### src/rtl/pipeline_credit_sink.sv
// Credit-managed result sink for a fixed-latency, valid-only pipeline with an in-order result FIFO.
// Optional issue/return latency checker: define PIPELINE_CREDIT_SINK_LATENCY_CHECK_EN.
module pipeline_credit_sink #(
   parameter int DATA_WIDTH = 32,
   parameter int DEPTH      = 4,
   parameter int LATENCY    = 2
) (
   input  logic                         clk,
   input  logic                         rst,
   input  logic                         in_valid,
   input  logic [DATA_WIDTH-1:0]        in_data,
   output logic                         in_ready,
   output logic                         pipe_input_valid,
   output logic [DATA_WIDTH-1:0]        pipe_x,
   input  logic                         pipe_output_valid,
   input  logic [DATA_WIDTH-1:0]        pipe_out,
   output logic                         out_valid,
   output logic [DATA_WIDTH-1:0]        out_data,
   input  logic                         out_ready,
   output logic [$clog2(DEPTH+1)-1:0]   inflight,
   output logic                         proto_err,
   output logic                         latency_err
);
   localparam int CW = $clog2(DEPTH + 1);
   localparam int AW = $clog2(DEPTH);

   if (DEPTH < 2 || (DEPTH & (DEPTH - 1)) != 0 || LATENCY < 1) begin : g_bad_cfg
      $error("pipeline_credit_sink: DEPTH must be a power of two >= 2 and LATENCY >= 1");
   end

   logic [CW-1:0]         inflight_q, count_q;
   logic [AW-1:0]         wr_ptr, rd_ptr;
   logic [DATA_WIDTH-1:0] mem [DEPTH];
   logic                  issue, ret, pop, proto_err_q;

   // Credits are taken from registered state only, so in_ready never sees out_ready or returns.
   assign in_ready         = ({1'b0, inflight_q} + {1'b0, count_q}) < (CW + 1)'(DEPTH);
   assign issue            = in_valid & in_ready;
   assign pipe_input_valid = issue;
   assign pipe_x           = in_data;

   // A return with nothing outstanding is dropped rather than corrupting the FIFO.
   assign ret       = pipe_output_valid & (inflight_q != '0);
   assign out_valid = (count_q != '0);
   assign out_data  = mem[rd_ptr];
   assign pop       = out_valid & out_ready;
   assign inflight  = inflight_q;
   assign proto_err = proto_err_q;

   always_ff @(posedge clk or posedge rst) begin
      if (rst) begin
         inflight_q  <= '0;
         count_q     <= '0;
         wr_ptr      <= '0;
         rd_ptr      <= '0;
         proto_err_q <= 1'b0;
      end else begin
         case ({issue, ret})
            2'b10:   inflight_q <= inflight_q + CW'(1);
            2'b01:   inflight_q <= inflight_q - CW'(1);
            default: inflight_q <= inflight_q;
         endcase
         case ({ret, pop})
            2'b10:   count_q <= count_q + CW'(1);
            2'b01:   count_q <= count_q - CW'(1);
            default: count_q <= count_q;
         endcase
         if (ret) wr_ptr <= wr_ptr + AW'(1);
         if (pop) rd_ptr <= rd_ptr + AW'(1);
         if (pipe_output_valid && inflight_q == '0) proto_err_q <= 1'b1;
      end
   end

   always_ff @(posedge clk) begin
      if (ret) mem[wr_ptr] <= pipe_out;
   end

`ifdef PIPELINE_CREDIT_SINK_LATENCY_CHECK_EN
   logic [LATENCY:1] vld_pipe;
   logic [LATENCY:0] vld_nxt;
   logic             latency_err_q;

   assign vld_nxt     = {vld_pipe, issue};
   assign latency_err = latency_err_q;

   always_ff @(posedge clk or posedge rst) begin
      if (rst) begin
         vld_pipe      <= '0;
         latency_err_q <= 1'b0;
      end else begin
         vld_pipe <= vld_nxt[LATENCY-1:0];
         if (pipe_output_valid != vld_pipe[LATENCY]) latency_err_q <= 1'b1;
      end
   end
`else
   assign latency_err = 1'b0;
`endif

endmodule

### config.mk
export PLATFORM = asap7
export DESIGN_NAME = pipeline_credit_sink
export DESIGN_NICKNAME = d
export VERILOG_FILES = /design/src/rtl/pipeline_credit_sink.sv
export SDC_FILE = /design/constraint.sdc
export NUM_CORES = 1
export LEC_CHECK = 0
export BUFFER_PORTS_ARGS = -buffer_cell BUFx2_ASAP7_75t_R
export CAP_MARGIN = 5
export CELL_PAD_IN_SITES_DETAIL_PLACEMENT = 2
export CELL_PAD_IN_SITES_GLOBAL_PLACEMENT = 2
export CORE_MARGIN = 1
export CORE_UTILIZATION = 32
export CORNER = WC
export CTS_CLUSTER_DIAMETER = 8
export DETAILED_ROUTE_END_ITERATION = 8
export GPL_TIMING_DRIVEN = 0
export PLACE_DENSITY = 0.71
export SYNTH_ARGS = -nofsm -noshare
export SYNTH_HDL_FRONTEND = slang
export SYNTH_SLANG_ARGS = --single-unit
export TNS_END_PERCENT = 30
### constraint.sdc
# times in ps, capacitances in fF
create_clock -name clk -period 495 [get_ports clk]
set_input_delay 99 -clock clk [delete_from_list [all_inputs] [get_ports clk]]
set_output_delay 99 -clock clk [all_outputs]
set_load 1 [all_outputs]
== Word level (Yosys, flattened, before mapping) ==
Memories as Yosys holds them, arrays and structs flattened.
Cells that the tools add are included.
Storage, ports and cells
  register bits: 11
  memory bits (writable): 128
  input port bits: 69
  memories kept: 1
Memory list
  mem: words 4, bits a word 32, rd ports 1, clocked after memory_dff 0, write ports 1, RTL line 33  | logic [DATA_WIDTH-1:0] mem [DEPTH];
Operators by class
  add/sub/neg operators: 7
  order comparisons: 1
  equality and inequality tests: 4
  mux-type cells: 4
  bitwise gates (word level): 3
  reductions and logical operators: 6
Operators with widths (count)
  case mux 3 bit (2 select lines): 2
  adder 3 x 1 -> 3 bit, second input constant: 2
  nonzero test 3 bit: 2
  subtractor 3 x 1 -> 3 bit, second input constant: 2
  adder 2 x 1 -> 2 bit, second input constant: 2
  adder 3 x 3 -> 4 bit: 1
  equality test 2 x 1 -> 1 bit, second input constant: 2
  equality test 2 bit, second input constant: 2
  < comparator 4 x 3 -> 1 bit, second input constant: 1
  nonzero test 2 bit: 2
  AND 1 bit: 3
  zero test 3 bit: 1
  two-way mux 1 bit: 2
  logical AND 1 bit: 1

== Longest topological paths before layout ==
Gate-level depths: netlist (run 1).
  depth after elaboration: 5
  gate-level depth with buffers: 7
  mapped depth without buffers: 4

== Least setup slack after synthesis (run 1) ==
Ideal clock, no wire load.
  path kind: register to output
  start point: register rd_ptr[0]
  end point: output out_data[30]
  arrival: 309.4 ps
  data required time: 396.0 ps
  slack: 86.6 ps
  cell stages (with the launch flop): 6
  path buffers: 2
  cell sequence: DFFASRHQNx1 BUFx2 BUFx2 NAND2x1 OA211x2 AO21x1
On the way
  cells in the longest elaborated chain, start to end: 1
Ends and longest elaborated chain
  start, declared: RTL line 32  | logic [AW-1:0] wr_ptr, rd_ptr;
  start signal, assigned: RTL line 69  | if (pop) rd_ptr <= rd_ptr + AW'(1);
  memory (4 x 32 bit)
  end, declared: RTL line 18  | output logic [DATA_WIDTH-1:0] out_data,
No other way between the ends.

== Worst setup path after layout (run 1) ==
  start point: register rd_ptr[0]
  end point: output out_data[25]
Same word-level chain as after synthesis.

==> flow_metrics.env, run 1 <==
export IMPL_wl_per_cell_um=2.26
export IMPL_critPathMaxFanout=5
export IMPL_drc=0
export IMPL_cap_violations=0
export IMPL_avgSynthCellArea_um2=0.129
export IMPL_place_gp_congestion=0.531
export IMPL_ant_nets=0
export IMPL_rsz0062_at_grt="yes"
export IMPL_fin_hold_ws_ps=6.54
export IMPL_core_um2=302
export IMPL_finalSetupViolations=32
export IMPL_yosysSeqAreaShare=0.422
export IMPL_clock_sinks=139
export IMPL_clk_latency_ps=126
export IMPL_finalCritPeriodShare=1.11
export IMPL_fin_crit_ps=547
export IMPL_die_y_um=19.5
export IMPL_p_per_area_mw_per_mm2=15200
export IMPL_postCtsHoldBufs=0
export IMPL_fmax_mhz=1830
export IMPL_pin_count=141
export IMPL_wirelength_m2_mm=1.03
export IMPL_critPathSlowestCell="DFFASRHQNx1"
export IMPL_hpwl_mm=1.61
export IMPL_grt_overflow=0
export IMPL_status="finished with violations"
export IMPL_synth_xor_area_frac=0.0163
export IMPL_clock_skew_ps=8.20
export IMPL_placed_cells_incl_taps=1008
export IMPL_dr_pass1_iters=4
export IMPL_cts_buffers=17
export IMPL_synth_simple_area_share=0.193
export IMPL_port_buffers=107
export IMPL_cp_top_family="buffers and inverters"
export IMPL_synth_compound_area_frac=0.241
export IMPL_critPathBufInv=4
export IMPL_nets=976
export IMPL_maxSlewViolCount=0
export IMPL_grt_usage=0.0759
export IMPL_root_buffer="BUFx4"
export IMPL_final_cell_mix="161 x NOR2x1, 133 x BUFx2, 128 x DFFHQNx1, 112 x AO21x2, 85 x AO21x1"
export IMPL_crit_top_cell="BUFx6f"
export IMPL_hp_class="input pin to asynchronous set/reset pin"
export IMPL_routed_wl_mm=2.36
export IMPL_ys_ff_latch=139
export IMPL_num_rows=64
export IMPL_fillCellCount=1839
export IMPL_synth_comb_area_leader="compound AO/OA/AOI/OAI gates"
export IMPL_critPathLaunchType="register"
export IMPL_max_slew_margin=0.536
export IMPL_viasPerCell=6.46
export IMPL_cp_required_ps=396
export IMPL_cts_clk_slew_worst_paths_ps=24
export IMPL_place_area_um2=110
export IMPL_drive_gt1_frac=0.429
export IMPL_stdcell_count=1047
export IMPL_die_w_um=19.5
export IMPL_critPathMaxStageDelay_ps=87
export IMPL_drt_iter0_drc=87
export IMPL_arrival_ps=448
export IMPL_cts_tree="built"
export IMPL_wl_m3_mm=1.10
export IMPL_dieArea_um2=382
export IMPL_cts_max_path_buffers=2
export IMPL_violations="negative setup slack"
export IMPL_fin_area_um2=120
export IMPL_synthAdderAreaFrac=0
export IMPL_hold_viol=0
export IMPL_worst_setup_path_type="register to output pin"
export IMPL_syn_inst=763
export IMPL_cp_end_kind="output pin"
export IMPL_max_vdd_ir_drop_v=0.00370
export IMPL_grt_pass1_vias=6803
export IMPL_fin_ws_ps=-52.1
export IMPL_initial_core_util=0.326
export IMPL_grt_max_degree=17
export IMPL_area_growth_pct=21.5
export IMPL_ys_warn_count=1
export IMPL_wl_m4_um=132
export IMPL_worst_pin_slew_ps=148
export IMPL_grt_pass1_wl_mm=3.57
export IMPL_dr_total_vias=6760
export IMPL_synth_cell_types=31
export IMPL_diodes=0
export IMPL_p_leak_uw=1.48
export IMPL_htree_num_levels=4
export IMPL_crit_chain="BUFx6f, BUFx12f, BUFx6f, NAND2x1, OA211x2, AO21x1, BUFx2"
export IMPL_final_common_cell="NOR2x1"
export IMPL_synth_area_um2=98.4
-- path summary, 6_finish.rpt --
path	startpoint	end	slack, ps	depth (start not counted)
min reg2reg	proto_err	proto_err	106	2
max in group asynchronous	rst	inflight[1]	445	2
max	rd_ptr[0]	out_data[25]	-52	7
min in group clk	pipe_out[3]	mem[0][3]	11	2
min	rst	count_q[2]	7	2
max reg2reg	inflight[1]	mem[0][29]	100	6
-- cell usage after synthesis (all sizes together) --
cell type	instances	share of area
DFFASRHQN	11	0.042
OA21	1	0.0010
INV	77	0.034
OA22	1	0.0015
XOR2	1	0.0016
OR3	1	0.00089
OR2	2	0.0018
AND4	6	0.0062
OA211	33	0.039
AOI211	1	0.0018
TIEHI	1	0.00044
OR4	1	0.0010
AND2	1	0.00089
XNOR2	9	0.015
AOI22	1	0.0015
AO221	1	0.0015
NAND3	3	0.0062
AO21	197	0.19
BUF	86	0.093
NOR2	161	0.14
AOI21	1	0.0012
DFFHQN	128	0.38
OAI22	1	0.0015
AND3	2	0.0018
NAND2	35	0.031
TIELO	1	0.00044
-- report_power, final --
group | leakage [uW] | internal [uW] | total (uW) | switching [uW]
registers | 0.415 | 514 | 614 | 99.4
logic | 0.935 | 530 | 906 | 375
clock network | 0.125 | 187 | 300 | 113
total | 1.48 | 1230 | 1820 | 588
-- metrics by stage --
step           power (uW)  utilization  TNS [ps]  setup WS [ps]
2_1_floorplan        1290            -         0           86.6
6_report             1820        0.395     -1547          -52.1
5_1_grt              1900        0.395     -2109          -70.6
3_5_place_dp         1470        0.365         0           5.68
4_1_cts              1810        0.392     -1698          -61.1
3_3_place_gp         1460        0.365         0           5.64
-- routing by layer --
metal / vias to the layer above / share of wire / track usage
M7: - / 0 / 0
M6: 0 / 0 / 0
M5: 0 / 0.043 / 0.0292
M4: 106 / 0.056 / 0.0222
M3: 276 / 0.46 / 0.147
M2: 3673 / 0.44 / 0.172
M1: 2705 / - / -
-- final cells by class --
cell class,count,area [um2],area share
clock inverter,8,0.787,0.00659
sequential,139,41.5,0.347
inverter,77,3.38,0.0283
tap,128,3.73,0.0312
tie,12,0.525,0.00439
multi-input combinational,459,44.3,0.370
timing repair buffer,115,9.27,0.0776
clock buffer,23,5.31,0.0444
buffer,86,10.8,0.0900
-- worst reg2reg max path: stages (launching register included) --
cell and delay [ps]:
DFFASRHQNx1 93, BUFx6f 40, NAND3x2 42, AND4x1 57
BUFx6f 43, BUFx3 56, AO21x2 42
-- cells by family after synthesis --
| group | after synthesis |
|---|---|
| compound gates | 237 |
| xor+xnor | 10 |
| buf+inv | 163 |
| flops | 139 |
| other cells | 2 |
| simple gates | 212 |
-- what timing repair did --
| action | in CTS | in global routing |
|---|---|---|
| cloned | 3 | 2 |
| setup endpoints to repair | 32 | 33 |
| setup buffers | 3 | 0 |
| resized for setup | 49 | 21 |
-- sequential cells by signal, summed over array words and instances (netlist names) --
name       count
mem          128
count_q        3
rd_ptr         2
wr_ptr         2
inflight       3
proto_err      1
(Power assumes the default switching activity.)
==> inputs of run 2 (changes only) <==
--- a/constraint.sdc
+++ b/constraint.sdc
@@ -4,2 +4,2 @@
 set_output_delay 99 -clock clk [all_outputs]
-set_load 1 [all_outputs]
+set_load 2 [all_outputs]
==> run 2 against run 1 <==
Effect of this change: the flow still finishes with violations (negative setup slack); die area stayed put; sequential power hardly changed; sequential share of layout area is 0.13 points higher; critical path depth is 1 lower; maximum frequency is 0.97% lower; non-clock buffer count is 3 lower; hold slack better by 0.82 ps; clock skew is 0.55 ps lower; critical path type unchanged; critical endpoint is now out_data[24]; largest power group unchanged.
==> flow_metrics.env, run 2 (synthesis results as in run 1) <==
export IMPL_dieArea_um2=382
export IMPL_stdcell_count=1044
export IMPL_crit_top_cell="AO21x1"
export IMPL_final_util=0.394
export IMPL_hold_viol=0
export IMPL_root_buffer="BUFx4"
export IMPL_grt_pass1_wl_mm=3.57
export IMPL_cap_violations=0
export IMPL_status="finished with violations"
export IMPL_port_buffers=107
export IMPL_max_slew_margin=0.536
export IMPL_fmax_mhz=1810
export IMPL_final_seq_area_um2=41.5
export IMPL_routed_wl_mm=2.35
export IMPL_violations="negative setup slack"
export IMPL_arrival_ps=453
export IMPL_die_y_um=19.5
export IMPL_clk_latency_ps=125
export IMPL_wl_m3_mm=1.10
export IMPL_placed_cells_incl_taps=1008
export IMPL_dr_total_vias=6816
export IMPL_p_per_area_mw_per_mm2=15400
export IMPL_num_rows=64
export IMPL_fin_area_um2=119
export IMPL_p_leak_uw=1.47
export IMPL_grt_overflow=0
export IMPL_final_cell_mix="161 x NOR2x1, 133 x BUFx2, 128 x DFFHQNx1, 112 x AO21x2, 85 x AO21x1"
export IMPL_critPathBufInv=4
export IMPL_maxSlewViolCount=0
export IMPL_drc=0
export IMPL_fin_hold_ws_ps=7.36
export IMPL_clock_sinks=139
export IMPL_initial_core_util=0.326
export IMPL_worst_setup_path_type="register to output pin"
export IMPL_nets=973
export IMPL_viasPerCell=6.53
export IMPL_pre_cts_ws_ps=2.42
export IMPL_fillCellCount=1834
export IMPL_worst_pin_slew_ps=148
export IMPL_final_common_cell="NOR2x1"
export IMPL_wl_m4_um=136
export IMPL_critPathMaxFanout=10
export IMPL_max_vdd_ir_drop_v=0.00350
export IMPL_finalCritPeriodShare=1.12
export IMPL_cp_required_ps=396
export IMPL_place_area_um2=110
export IMPL_pin_count=141
export IMPL_hp_class="input pin to asynchronous set/reset pin"
export IMPL_critPathLaunchType="register"
export IMPL_wirelength_m2_mm=1.01
export IMPL_critPathSlowestCell="DFFASRHQNx1"
export IMPL_finalSetupViolations=32
export IMPL_cts_clk_slew_worst_paths_ps=24
export IMPL_largest_register_ffs=128
export IMPL_drt_iter0_drc=89
export IMPL_grt_pass1_vias=6803
export IMPL_area_growth_pct=21.0
export IMPL_postCtsHoldBufs=0
export IMPL_die_w_um=19.5
export IMPL_dr_pass1_iters=3
export IMPL_cts_tree="built"
export IMPL_drive_gt1_frac=0.427
export IMPL_diodes=0
export IMPL_multi_input_area_um2=44.3
export IMPL_grt_usage=0.0759
export IMPL_crit_chain="BUFx6f, BUFx12f, BUFx3, AO21x1, AO21x1, BUFx2"
export IMPL_rsz0062_at_grt="yes"
export IMPL_clock_skew_ps=7.65
export IMPL_wl_per_cell_um=2.25
export IMPL_largest_register="mem"
export IMPL_fin_crit_ps=552
export IMPL_grt_max_degree=17
export IMPL_fin_ws_ps=-57.4
export IMPL_cp_end_kind="output pin"
export IMPL_cts_max_path_buffers=2
export IMPL_htree_num_levels=4
export IMPL_cp_top_family="buffers and inverters"
export IMPL_cts_buffers=17
export IMPL_core_um2=302
export IMPL_ant_nets=0
export IMPL_hpwl_mm=1.61
export IMPL_place_gp_congestion=0.531
export IMPL_critPathMaxStageDelay_ps=93
==> run 2: path summary, 6_finish.rpt <==
check / startpoint / end / slack [ps] / cells past startpoint
max reg2reg: inflight[1] / mem[0][7] / 100 / 6
max in group asynchronous: rst / inflight[1] / 444 / 2
min reg2reg: proto_err / proto_err / 106 / 2
min in group clk: pipe_out[3] / mem[0][3] / 12 / 2
min: rst / count_q[2] / 7 / 2
max: rd_ptr[0] / out_data[24] / -57 / 6
==> run 2: where the power goes <==
group / internal, uW / switching [uW]
Clock: 187 / 113
Combinational: 524 / 401
Sequential: 514 / 99.3
Total: 1220 / 613
==> run 2: worst reg2reg max path, stage delays in order (launching register included) <==
cell         delay, ps
DFFASRHQNx1         93
BUFx6f              40
NAND3x2             42
AND4x1              58
BUFx6f              43
BUFx3               56
AO21x2              43
==> run 2: repair_timing <==
item / in CTS / in global routing
cloned: 3 / 0
setup buffers: 4 / 0
resized for setup: 63 / 2
endpoints found under the setup margin: 32 / 33
==> run 2: layout make-up <==
| cell class | count | area share |
|---|---|---|
| multi-input combinational | 459 | 0.372 |
| sequential | 139 | 0.348 |
| buffer | 84 | 0.0892 |
| timing repair buffer | 114 | 0.0753 |
| clock buffer | 23 | 0.0446 |
| tap | 128 | 0.0313 |
| inverter | 77 | 0.0284 |
| clock inverter | 8 | 0.00661 |
| tie | 12 | 0.00441 |
==> run 2: metrics by stage <==
step / TNS, ps / total power, uW
finish: -1533 / 1840
global route: -2128 / 1910
CTS: -1690 / 1860
detailed placement: 0 / 1500
global placement: 0 / 1490
floorplan: 0 / 1320
==> run 2: metal layers <==
metal,global-route usage,vias to the layer above,part of all wire
M7,0,-,0
M6,0,0,0
M3,0.148,305,0.47
M4,0.0223,103,0.058
M2,0.172,3709,0.43
M1,-,2699,-
M5,0.0291,0,0.043
